--- src/rtl/rf_wb_pkg.sv ---
// ==========================================================================
// rf_wb_pkg: shared defaults and the aux queue entry layout. Rev 1.0
// ==========================================================================
`default_nettype none

package rf_wb_pkg;

  localparam int DATA_W_DEF = 32;
  localparam int ADDR_W_DEF = 5;

  typedef struct packed {
    logic                  live;
    logic [ADDR_W_DEF-1:0] waddr;
    logic [DATA_W_DEF-1:0] wdata;
  } rf_wb_entry_t;

endpackage

`default_nettype wire

--- src/rtl/wb_aux_fifo.sv ---
// ==========================================================================
// wb_aux_fifo: circular aux result queue with kill-by-address and pend_mask. Rev 1.0
// ==========================================================================
`default_nettype none

module wb_aux_fifo
  import rf_wb_pkg::*;
#(
  parameter int DATA_W = DATA_W_DEF,
  parameter int ADDR_W = ADDR_W_DEF,
  parameter int DEPTH  = 2
) (
  input  logic                      clk,
  input  logic                      reset,
  input  logic                      push,
  input  logic [ADDR_W-1:0]         push_waddr,
  input  logic [DATA_W-1:0]         push_wdata,
  input  logic                      pop,
  input  logic                      kill,
  input  logic [ADDR_W-1:0]         kill_waddr,
  output logic [$clog2(DEPTH):0]    count,
  output logic                      head_valid,
  output logic                      head_live,
  output logic [ADDR_W-1:0]         head_waddr,
  output logic [DATA_W-1:0]         head_wdata,
  output logic [2**ADDR_W-1:0]      pend_mask
);

  localparam int PTR_W = $clog2(DEPTH);

  typedef struct packed {
    logic              live;
    logic [ADDR_W-1:0] waddr;
    logic [DATA_W-1:0] wdata;
  } entry_t;

  entry_t [DEPTH-1:0] mem_q, mem_d;
  logic [PTR_W-1:0]   rd_ptr_q, rd_ptr_d;
  logic [PTR_W-1:0]   wr_ptr_q, wr_ptr_d;
  logic [PTR_W:0]     count_q, count_d;

  always_comb begin
    mem_d = mem_q;
    for (int i = 0; i < DEPTH; i++) begin
      if (kill && (mem_q[i].waddr == kill_waddr)) mem_d[i].live = 1'b0;
    end
    // Popped slots drop their live bit so pend_mask only needs to scan live flags.
    if (pop) mem_d[rd_ptr_q].live = 1'b0;
    // A same-cycle enqueue overrides the kill: it is younger than the pipeline write.
    if (push) begin
      mem_d[wr_ptr_q].live  = (push_waddr != '0);
      mem_d[wr_ptr_q].waddr = push_waddr;
      mem_d[wr_ptr_q].wdata = push_wdata;
    end
    rd_ptr_d = rd_ptr_q + PTR_W'(pop);
    wr_ptr_d = wr_ptr_q + PTR_W'(push);
    count_d  = count_q + (PTR_W+1)'(push) - (PTR_W+1)'(pop);
  end

  always_ff @(posedge clk) begin
    if (reset) begin
      mem_q    <= '0;
      rd_ptr_q <= '0;
      wr_ptr_q <= '0;
      count_q  <= '0;
    end else begin
      mem_q    <= mem_d;
      rd_ptr_q <= rd_ptr_d;
      wr_ptr_q <= wr_ptr_d;
      count_q  <= count_d;
    end
  end

  always_comb begin
    pend_mask = '0;
    for (int i = 0; i < DEPTH; i++) begin
      if (mem_q[i].live) pend_mask[mem_q[i].waddr] = 1'b1;
    end
  end

  assign count      = count_q;
  assign head_valid = (count_q != '0);
  assign head_live  = head_valid && mem_q[rd_ptr_q].live;
  assign head_waddr = mem_q[rd_ptr_q].waddr;
  assign head_wdata = mem_q[rd_ptr_q].wdata;

endmodule

`default_nettype wire

--- src/rtl/rf_wb_arbiter.sv ---
// ==========================================================================
// rf_wb_arbiter: shares the RF write port between writeback and mul/div results. Rev 1.0
// ==========================================================================
`default_nettype none

module rf_wb_arbiter
  import rf_wb_pkg::*;
#(
  parameter int DATA_W     = DATA_W_DEF,
  parameter int ADDR_W     = ADDR_W_DEF,
  parameter int DEPTH      = 2,
  parameter int STARVE_MAX = 4
) (
  input  logic                 clk,
  input  logic                 reset,
  input  logic                 pipe_we,
  input  logic [ADDR_W-1:0]    pipe_waddr,
  input  logic [DATA_W-1:0]    pipe_wdata,
  input  logic                 aux_valid,
  output logic                 aux_ready,
  input  logic [ADDR_W-1:0]    aux_waddr,
  input  logic [DATA_W-1:0]    aux_wdata,
  output logic                 rf_we,
  output logic [ADDR_W-1:0]    rf_waddr,
  output logic [DATA_W-1:0]    rf_wdata,
  output logic                 stall_req,
  output logic [2**ADDR_W-1:0] pend_mask,
  output logic                 err_collision
);

  localparam int PTR_W = $clog2(DEPTH);
  localparam int CNT_W = $clog2(STARVE_MAX + 1);

  logic [PTR_W:0]      fifo_count;
  logic                head_valid, head_live;
  logic [ADDR_W-1:0]   head_waddr;
  logic [DATA_W-1:0]   head_wdata;
  logic [2**ADDR_W-1:0] fifo_pend;

  logic                pipe_req, grant_pipe, grant_aux, push, pop;
  logic [CNT_W-1:0]    starve_q, starve_d;
  logic                rf_we_q, rf_we_d;
  logic [ADDR_W-1:0]   rf_waddr_q, rf_waddr_d;
  logic [DATA_W-1:0]   rf_wdata_q, rf_wdata_d;
  logic                err_q, err_d;

  assign aux_ready = !reset && (fifo_count < (PTR_W+1)'(DEPTH));
  assign push      = aux_valid && aux_ready;
  assign stall_req = !reset && (starve_q == CNT_W'(STARVE_MAX));
  assign pipe_req  = pipe_we && (pipe_waddr != '0);

  always_comb begin
    grant_pipe = !stall_req && pipe_req;
    grant_aux  = head_live && (stall_req || !pipe_req);
    // A dead head leaves the queue without taking the write port.
    pop        = head_valid && (!head_live || grant_aux);

    rf_we_d    = grant_pipe || grant_aux;
    rf_waddr_d = '0;
    rf_wdata_d = '0;
    if (grant_pipe) begin
      rf_waddr_d = pipe_waddr;
      rf_wdata_d = pipe_wdata;
    end else if (grant_aux) begin
      rf_waddr_d = head_waddr;
      rf_wdata_d = head_wdata;
    end

    starve_d = '0;
    if (head_live && !grant_aux) begin
      starve_d = (starve_q == CNT_W'(STARVE_MAX)) ? starve_q : starve_q + 1'b1;
    end

    err_d = err_q || (pipe_we && stall_req);
  end

  wb_aux_fifo #(
    .DATA_W (DATA_W),
    .ADDR_W (ADDR_W),
    .DEPTH  (DEPTH)
  ) u_fifo (
    .clk        (clk),
    .reset      (reset),
    .push       (push),
    .push_waddr (aux_waddr),
    .push_wdata (aux_wdata),
    .pop        (pop),
    .kill       (grant_pipe),
    .kill_waddr (pipe_waddr),
    .count      (fifo_count),
    .head_valid (head_valid),
    .head_live  (head_live),
    .head_waddr (head_waddr),
    .head_wdata (head_wdata),
    .pend_mask  (fifo_pend)
  );

  always_ff @(posedge clk) begin
    if (reset) begin
      starve_q   <= '0;
      rf_we_q    <= 1'b0;
      rf_waddr_q <= '0;
      rf_wdata_q <= '0;
      err_q      <= 1'b0;
    end else begin
      starve_q   <= starve_d;
      rf_we_q    <= rf_we_d;
      rf_waddr_q <= rf_waddr_d;
      rf_wdata_q <= rf_wdata_d;
      err_q      <= err_d;
    end
  end

  assign rf_we         = rf_we_q;
  assign rf_waddr      = rf_waddr_q;
  assign rf_wdata      = rf_wdata_q;
  assign err_collision = err_q;
  assign pend_mask     = reset ? '0 : fifo_pend;

endmodule

`default_nettype wire
--- config.mk ---
export PLATFORM = ihp-sg13g2
export DESIGN_NAME = rf_wb_arbiter
export DESIGN_NICKNAME = d
export VERILOG_FILES = /design/src/rtl/rf_wb_pkg.sv /design/src/rtl/wb_aux_fifo.sv /design/src/rtl/rf_wb_arbiter.sv
export SDC_FILE = /design/constraint.sdc
export NUM_CORES = 1
export LEC_CHECK = 0
export ABC_AREA = 1
export BUFFER_PORTS_ARGS = -buffer_cell sg13g2_buf_2
export CAP_MARGIN = 10
export CORE_MARGIN = 20
export CORE_UTILIZATION = 50
export CTS_CLUSTER_SIZE = 5
export DETAILED_ROUTE_END_ITERATION = 10
export GPL_TIMING_DRIVEN = 0
export PLACE_DENSITY = 0.82
export SLEW_MARGIN = 25
export SYNTH_ARGS = -nofsm -noshare
export SYNTH_HDL_FRONTEND = slang
export SYNTH_SLANG_ARGS = --single-unit
--- constraint.sdc ---
create_clock -name clk -period 1 [get_ports clk]
set_input_delay 0.15 -clock clk [delete_from_list [all_inputs] [get_ports clk]]
set_output_delay 0.15 -clock clk [all_outputs]
set_load 0.02 [all_outputs]
### Word level (Yosys, flattened, before mapping)

Index checks and enable logic that the tools add are counted.

| cells by class | value |
|---|---|
| shifts and indexed selects | 0 |
| multiplexer cells | 29 |
| multiply operators | 0 |
| bitwise logic cells | 2 |
| eq/ne operators | 3 |
| reduce and logical (&&, ||, !) cells | 29 |
| $add $sub $neg | 5 |
| divide/modulo/power cells | 0 |
| magnitude comparators | 9 |

Operators with widths:

| operator | number |
|---|---|
| bitwise mux 76 bit | 4 |
| 2-to-1 mux 32 bit | 6 |
| demux 38 bit (select 1 bit) | 4 |
| 2-to-1 mux 38 bit | 4 |
| 2-to-1 mux 76 bit | 2 |
| 2-to-1 mux 37 bit | 1 |
| OR 32 bit | 1 |
| logical AND 1 bit | 16 |
| < comparator 5 x 6 -> 1 bit, second input constant | 2 |
| demux 1 bit (select 5 bit) | 2 |
| == test 5 bit | 2 |
| >= comparator 5 x 1 -> 1 bit, second input constant | 2 |
| 2-to-1 mux 5 bit | 2 |
| nonzero test 5 bit | 2 |
| logical NOT 1 bit | 5 |
| logical OR 1 bit | 4 |
| < comparator 1 x 2 -> 1 bit, second input constant | 2 |
| 2-to-1 mux 1 bit | 4 |
| adder 3 x 1 -> 3 bit, second input constant | 1 |
| == test 3 bit, second input constant | 1 |
| adder 1 bit | 2 |
| adder 2 x 1 -> 2 bit | 1 |
| >= comparator 1 bit, second input constant | 2 |
| < comparator 2 bit, second input constant | 1 |
| other kinds (4) | 4 |

| word-level totals | value |
|---|---|
| memories kept | 0 |
| register bits after elaboration | 122 |
| word-level logic and storage cells | 91 |
| memory bits (writable) | 0 |
| output and inout port bits | 73 |
| latch bits | 0 |
| memory bits (read-only) | 0 |

### Logic depth before layout (Yosys ltp)

Gate-level depths: netlist of run 1.

| depth | value |
|---|---|
| depth after elaboration | 12 |
| depth in mapped cells | 13 |
| depth with buffers taken out | 11 |

### Hierarchy

Synthesis of run 1 repeated with hierarchy kept, for this count alone.

| second synthesis, totals | value |
|---|---|
| cells, all modules | 751 |
| area, all modules | 11829.9 um^2 |

Modules (own cells, without submodules):

| module | cells each | times used | area an instance (um^2) | sequential area each (um^2) |
|---|---|---|---|---|
| wb_aux_fifo | 517 | 1 | 8074.1 | 3919.1 |
| rf_wb_arbiter | 234 | 1 | 3755.8 | 2057.5 |

### Worst setup path before layout of run 1

OpenSTA, ideal clock, no wires.

| timing path | value |
|---|---|
| path kind | reg2out |
| start point | register u_fifo.mem_q[32] (netlist bit) |
| end point | output port pend_mask[7] |
| slack | 19 ps |
| stages on the path, launching flop included | 6 |
| path buffers | 1 |
| data arrival time | 831 ps |
| data required time | 850 ps |
| path through | dfrbpq_1 buf_1 inv_1 nor3_2 a22oi_1 nor2_1 |

| between the ends | value |
|---|---|
| cells in the longest elaborated chain, start to end | 8 |
| elaborated cells on any way between the ends | 9 |

RTL lines:

| what | line | RTL |
|---|---|---|
| start: declaration | wb_aux_fifo.sv:37 | `entry_t [DEPTH-1:0] mem_q, mem_d;` |
| start signal: assignment | wb_aux_fifo.sv:67 | `mem_q <= mem_d;` |
| < comparator 5 x 6 -> 1 bit (implied by the code) or >= comparator 5 x 1 -> 1 bit (tied branches) | wb_aux_fifo.sv:77 | `if (mem_q[i].live) pend_mask[mem_q[i].waddr] = 1'b1;` |
| logical AND 1 bit (implied by the code) | wb_aux_fifo.sv:77 |  |
| 2-to-1 mux 1 bit (implied by the code) | wb_aux_fifo.sv:77 |  |
| demux 1 bit (select 5 bit) * | wb_aux_fifo.sv:77 |  |
| 2-to-1 mux 32 bit * | wb_aux_fifo.sv:77 |  |
| OR 32 bit (no source line) | - |  |
| 2-to-1 mux 32 bit * | wb_aux_fifo.sv:77 |  |
| 2-to-1 mux 32 bit * | rf_wb_arbiter.sv:118 | `assign pend_mask = reset ? '0 : fifo_pend;` |
| end: declaration | rf_wb_arbiter.sv:27 | `output logic [2**ADDR_W-1:0] pend_mask,` |

Mark *: on every way between the ends. The rest lies on a longest branch, timed or not.

### Final worst setup path of run 1

| timing path | value |
|---|---|
| start point | register u_fifo.mem_q[36] (netlist bit) |
| end point | output port pend_mask[7] |

Same word-level chain as after synthesis.

==> flow_metrics.tcl, run 1 <==
set metrics [dict create \
    rsz0062_at_grt "true" \
    gp_congestion 0.5208 \
    power_frac_seq_pct 44.0 \
    detailedPlace.worstSlack_ns -0.9168 \
    dpl.hpwl_mm 22.97 \
    wl_per_cell_um 42.42 \
    floorplan.die_area_mm2 0.03682 \
    clockPowerShare_pct 44.5 \
    p_sw_mw 3.379 \
    synth_sequential_area_ratio_pct 51.82 \
    y_dimension_of_the_die_um 191.9 \
    dieWidth_um 191.9 \
    most_used_cells_in_the_layout_excluding_fill_and_tap_cells "165 x sg13g2_buf_2, 126 x sg13g2_buf_1, 122 x sg13g2_tiehi, 112 x sg13g2_o21ai_1, 107 x sg13g2_dfrbpq_1" \
    cts_root_buffer "sg13g2_buf_8" \
    worstPathArrival_ns 1.36 \
    number_of_routed_nets_with_antenna_violations 0 \
    total_number_of_vias 9543 \
    irDropWorstVdd_mv 18.95 \
    cts.htree.levels 5 \
    numCtsBuffers 49 \
    required_worst_endpoint_ns 0.85 \
    dr.first_iter.drc_count 1433 \
    instances_no_fill 1350 \
    report.final.setup_viol 152 \
    static-leakage-power_nw 386.4 \
    clkSlewWorstSetupHoldPaths_ns 0.03 \
    final_max_slew_viol_count 0 \
    yosys_register_bits 122 \
    route.detailed.vias_per_inst 7.069 \
    ys_warn_count 1 \
    achievable-frequency_mhz 660.1 \
    place.detailed.instances 1096 \
    synth_top_area_share_pct 51.82 \
    slew_headroom_pct 85.79 \
    cell_internal_pwr_mw 12.44 \
    synth_area_leaders "sg13g2_dfrbpq_1 52%, sg13g2_a21oi_1 11%, sg13g2_nand2_1 10%" \
    maxCapViolCount 0 \
    area_delta_synth_final_pct 82.21 \
    core_area_mm2 0.02236 \
    dr_wl_metal3_mm 19.99 \
    synth_area_leader_cell "sg13g2_dfrbpq_1" \
    rows 39 \
    power.total_mw 15.82 \
    initial_core_utilization_pct 51.58 \
    fillerInstances 368 \
    crit_type "reg2out" \
    worst_setup_path_end_kind "output pin" \
    latest_clock_arrival_within_the_worst_skew_pair_ns 0.38 \
    syn_area_per_cell_um2 14.79 \
    switching_share_pct 21.36 \
    io_pins 151 \
    drv_fanout 1 \
    status "complete, but fails checks" \
    post_synth_instance_area_mm2 0.01153 \
    timing_hold_violations_final 0 \
    metal2_length_mm 25.04 \
    tap_cells 0 \
    post_route_cells_drive_above_1_share_pct 41.26 \
    final_nets 1424 \
    wirelength_mm 57.26 \
    grt_antenna_before_repair 0 \
    startpoint_type_of_the_worst_setup_path "flop" \
    measured_slew_at_the_worst_slew_check_pin_ns 0.3562 \
    vias_in_the_first_global_route 8101 \
    synthDistinctLibCells 25 \
    antennaDiodeCount 0 \
    drc 0 \
    synthesis.instances 780 \
    power.density_mw_per_mm2 752.5 \
    grt_start_max_net_pins 17 \
    grt_util_all_layers_pct 16.36 \
    metal4_wirelength_mm 11.96 \
    clock_skew_ns 0.007960 \
    worstHoldPathType "in2reg" \
    most_common_library_cell_in_the_layout_ignoring_fill_and_taps "sg13g2_buf_2" \
    post_route_setup_slack_ns -0.5149 \
    clock_path_buffers 3 \
    cts_tree "done" \
    detailedRoute.firstPassIterationCount 5 \
    timing.critical_path.fanout_max 4 \
    post_layout_minimum_cycle_time_ns 1.515 \
    p_comb_share_pct 11.6 \
    clock_sink_count 122 \
    violated_checks "fanout limit, setup timing" \
    placement.io_buffers 149 \
    global_route.overflow_total 0 \
    hold_slack_ns 0.008161 \
    final.period_utilization_pct 151.5 \
    global_route_wire_length_before_repair_mm 65.89 \
]
synth_stat cells, drive strengths merged:
cell	n
nand2	168
buf	58
inv	91
nor2b	1
xor2	6
dfrbpq	122
a22oi	12
a21oi	139
nor3	28
nand2b	1
nor4	1
tiehi	1
nor2	27
nand3	8
xnor2	5
o21ai	112
area by class of cell:
type | instances | area, um^2 | share of cell area [%]
multi-input combinational | 508 | 5356 | 25.49
inverter | 91 | 629.6 | 2.996
timing repair buffer | 411 | 5973 | 28.42
clock inverter | 6 | 32.66 | 0.1554
clock buffer | 49 | 1504 | 7.157
tie | 122 | 885.4 | 4.213
buffer | 41 | 631.4 | 3.004
sequential | 122 | 6004 | 28.57
kinds of logic (layout without fill, tap and decap cells):
| kind of cell | Yosys count | after routing | share of synthesized area (%) |
|---|---|---|---|
| AO/OA/AOI/OAI | 263 | 263 | 20.92 |
| AND/OR/NAND/NOR | 234 | 234 | 16.17 |
| buffers and inverters | 149 | 598 | 9.643 |
| flip-flops | 122 | 122 | 51.82 |
| XOR/XNOR | 11 | 11 | 1.384 |
| other | 1 | 122 | 0.06293 |
per-stage QoR:
step,util (%),instance area [um^2],TNS (ns)
floorplan,-,12410,0
global placement,61.55,13760,-12.72
detailed placement,63.05,14100,-54.50
CTS,87.00,19450,-20.43
global route,93.99,21020,-46.26
finish,93.99,21020,-41.47
per-layer routing:
layer	GRT usage, %	share of wire [%]	up-vias
Metal5	0	0.47	-
Metal4	4.511	21	43
Metal3	20.11	35	1342
Metal2	44.24	44	4490
Metal1	-	-	3668
path summary, 6_finish.rpt:
path,to,slack [ns],start,depth (start not counted)
hold / removal,u_fifo.mem_q[11]$_SDFFE_PP0P_,0.008,aux_wdata[11],3
hold reg to reg,err_collision$_SDFF_PP0_,0.30,err_collision$_SDFF_PP0_,2
setup reg to reg,u_fifo.count[0]$_SDFF_PP0_,-0.40,starve_q[1]$_SDFFE_PP0N_,12
setup / recovery,pend_mask[7],-0.51,u_fifo.mem_q[36]$_SDFFE_PP0P_,6
flip-flops by register name, summed over array words and instances, names as in the netlist:
name	flops
err_collision	1
u_fifo.wr_ptr_q	1
u_fifo.rd_ptr_q	1
u_fifo.mem_q	76
rf_waddr	5
starve_q	3
rf_we	1
u_fifo.count	2
rf_wdata	32
worst max-delay path, stage by stage (launching register included):
cell             delay, ns
sg13g2_dfrbpq_2       0.19
sg13g2_buf_8          0.09
sg13g2_buf_8          0.08
sg13g2_nor3_2         0.20
sg13g2_a22oi_1        0.15
sg13g2_nor2_1         0.14
sg13g2_buf_2          0.14
power groups by stage:
stage          combinational [mW]  sequential [mW]  clock, mW
2_1_floorplan               0.468             6.99          0
3_3_place_gp                0.812             6.96          0
3_5_place_dp                0.875             6.97          0
4_1_cts                      1.34             6.93       6.65
5_1_grt                      1.88             6.96       7.23
6_report                     1.83             6.96       7.03
timing repair:
action                                 4_1_cts  5_1_grt
pin swaps                                  118      103
setup buffers                              132       60
gates resized for setup                    303      188
setup endpoints to repair                  149      156
hold buffers                                60        1
endpoints found under the hold margin       66        1
Power figures use the tool's default switching activity.
==> inputs of run 2 (changes only) <==
--- a/config.mk
+++ b/config.mk
@@ -14,6 +14,7 @@
 export DETAILED_ROUTE_END_ITERATION = 10
 export GPL_TIMING_DRIVEN = 0
 export PLACE_DENSITY = 0.82
+export RECOVER_POWER = 100
 export SLEW_MARGIN = 25
 export SYNTH_ARGS = -nofsm -noshare
 export SYNTH_HDL_FRONTEND = slang
==> flow_metrics.tcl, run 2 (synthesis gave the netlist of run 1 again) <==
set metrics [dict create \
    wl_per_cell_um 42.30 \
    global_route_wire_length_before_repair_mm 65.89 \
    placement.io_buffers 149 \
    report.final.setup_viol 152 \
    detailedRoute.firstPassIterationCount 5 \
    wirelength_mm 57.11 \
    cts_tree "done" \
    floorplan.die_area_mm2 0.03682 \
    combined_area_of_the_multi_input_logic_cells_mm2 0.005356 \
    timing_hold_violations_final 0 \
    dpl.hpwl_mm 22.97 \
    clock_sink_count 122 \
    power.density_mw_per_mm2 753.8 \
    total_number_of_vias 9565 \
    power.total_mw 15.79 \
    grt_util_all_layers_pct 16.36 \
    critical-path-slowest-cell "sg13g2_dfrbpq_2" \
    largest_register "u_fifo.mem_q" \
    initial_core_utilization_pct 51.58 \
    placement.cell_area_mm2 0.01410 \
    required_worst_endpoint_ns 0.85 \
    cts.htree.levels 5 \
    final_core_util_pct 93.66 \
    layout_cell_area_excl_fill_mm2 0.02094 \
    y_dimension_of_the_die_um 191.9 \
    worstHoldPathType "in2reg" \
    post_layout_minimum_cycle_time_ns 1.511 \
    regArea_mm2 0.006004 \
    most_used_cells_in_the_layout_excluding_fill_and_tap_cells "166 x sg13g2_buf_1, 125 x sg13g2_buf_2, 122 x sg13g2_tiehi, 112 x sg13g2_o21ai_1, 107 x sg13g2_dfrbpq_1" \
    slew_headroom_pct 85.68 \
    numCtsBuffers 49 \
    post_route_cells_drive_above_1_share_pct 38.30 \
    worst_setup_path_end_kind "output pin" \
    measured_slew_at_the_worst_slew_check_pin_ns 0.3591 \
    final_max_slew_viol_count 0 \
    gp_congestion 0.5208 \
    worstPathArrival_ns 1.36 \
    core_area_mm2 0.02236 \
    maxCapViolCount 0 \
    irDropWorstVdd_mv 19.30 \
    drv_fanout 1 \
    path_common_cell "sg13g2_buf_8" \
    vias_in_the_first_global_route 8101 \
    post_route_setup_slack_ns -0.5112 \
    drc 0 \
    instances_no_fill 1350 \
    clock_skew_ns 0.009364 \
    place.detailed.instances 1096 \
    grt_antenna_before_repair 0 \
    crit_type "reg2out" \
    timing.critical_path.slowest_cell_delay_ns 0.19 \
    timing.critical_path.buf_inv 3 \
    crit_path_max_delay_family "simple AND/OR/NAND/NOR gates" \
    clkSlewWorstSetupHoldPaths_ns 0.03 \
    timing.critical_path.fanout_max 4 \
    antennaDiodeCount 0 \
    violated_checks "fanout limit, setup timing" \
    most_common_library_cell_in_the_layout_ignoring_fill_and_taps "sg13g2_buf_1" \
    final_nets 1424 \
    route.detailed.vias_per_inst 7.085 \
    grt_start_max_net_pins 17 \
    tap_cells 0 \
    cp_cell_sequence "buf_8, buf_8, nor3_2, a22oi_1, nor2_1, buf_2" \
    largest_reg_flops 76 \
    static-leakage-power_nw 383.0 \
    rsz0062_at_grt "true" \
    clock_path_buffers 3 \
    dr.first_iter.drc_count 1652 \
    dieWidth_um 191.9 \
    final.period_utilization_pct 151.1 \
    status "complete, but fails checks" \
    achievable-frequency_mhz 661.7 \
    tns_ns -41.23 \
    latest_clock_arrival_within_the_worst_skew_pair_ns 0.38 \
    global_route.overflow_total 0 \
    fillerInstances 405 \
    area_delta_synth_final_pct 81.58 \
    startpoint_type_of_the_worst_setup_path "flop" \
    cts_root_buffer "sg13g2_buf_8" \
    rows 39 \
    number_of_routed_nets_with_antenna_violations 0 \
    io_pins 151 \
]
## run 2: routing by layer
metal	vias up	GRT usage [%]	wire [um]
Metal3	1350	20.11	19780
Metal1	3669	-	-
Metal2	4478	44.24	24690
Metal4	68	4.511	12230
Metal5	-	0	399
## run 2: area by class of cell
class                           count  share of cell area (%)
Inverter                           91                   3.006
Multi-Input combinational cell    508                   25.57
Buffer                             41                   3.015
Clock inverter                      6                  0.1559
Tie cell                          122                   4.228
Clock buffer                       49                   7.182
Sequential cell                   122                   28.67
Timing Repair Buffer              411                   28.17
## run 2: what timing repair did
action	4_1_cts	5_1_grt
setup endpoints to repair	149	156
hold buffers	60	1
setup buffers	132	60
hold endpoints to repair	66	1
pin swaps	118	103
resized for setup	303	188
## run 2: final timing paths
| path | startpoint | endpoint | depth (start not counted) | slack (ns) |
|---|---|---|---|---|
| max | u_fifo.mem_q[36]$_SDFFE_PP0P_ | pend_mask[7] | 6 | -0.51 |
| min | aux_wdata[11] | u_fifo.mem_q[11]$_SDFFE_PP0P_ | 3 | 0.008 |
| max reg2reg | starve_q[1]$_SDFFE_PP0N_ | u_fifo.count[0]$_SDFF_PP0_ | 12 | -0.39 |
| min reg2reg | err_collision$_SDFF_PP0_ | err_collision$_SDFF_PP0_ | 2 | 0.30 |
## run 2: tightest hold or removal path, stage by stage
cell and delay, ns:
sg13g2_buf_2 0.07, sg13g2_o21ai_1 0.09, sg13g2_a21oi_1 0.04
## run 2: report_power, final
group	switching, mW	total, mW	internal [mW]
Sequential	0.0766	6.96	6.88
Combinational	1.03	1.81	0.782
Clock	2.26	7.02	4.76
Total	3.36	15.8	12.4
## run 2: stage by stage
stage | worst slack (ns) | hold slack, ns
floorplan | 0.01910 | 0.2445
global placement | -0.1857 | 0.2587
detailed placement | -0.9168 | 0.2654
CTS | -0.2796 | 0.003683
global route | -0.5156 | 0.005433
finish | -0.5112 | 0.007655
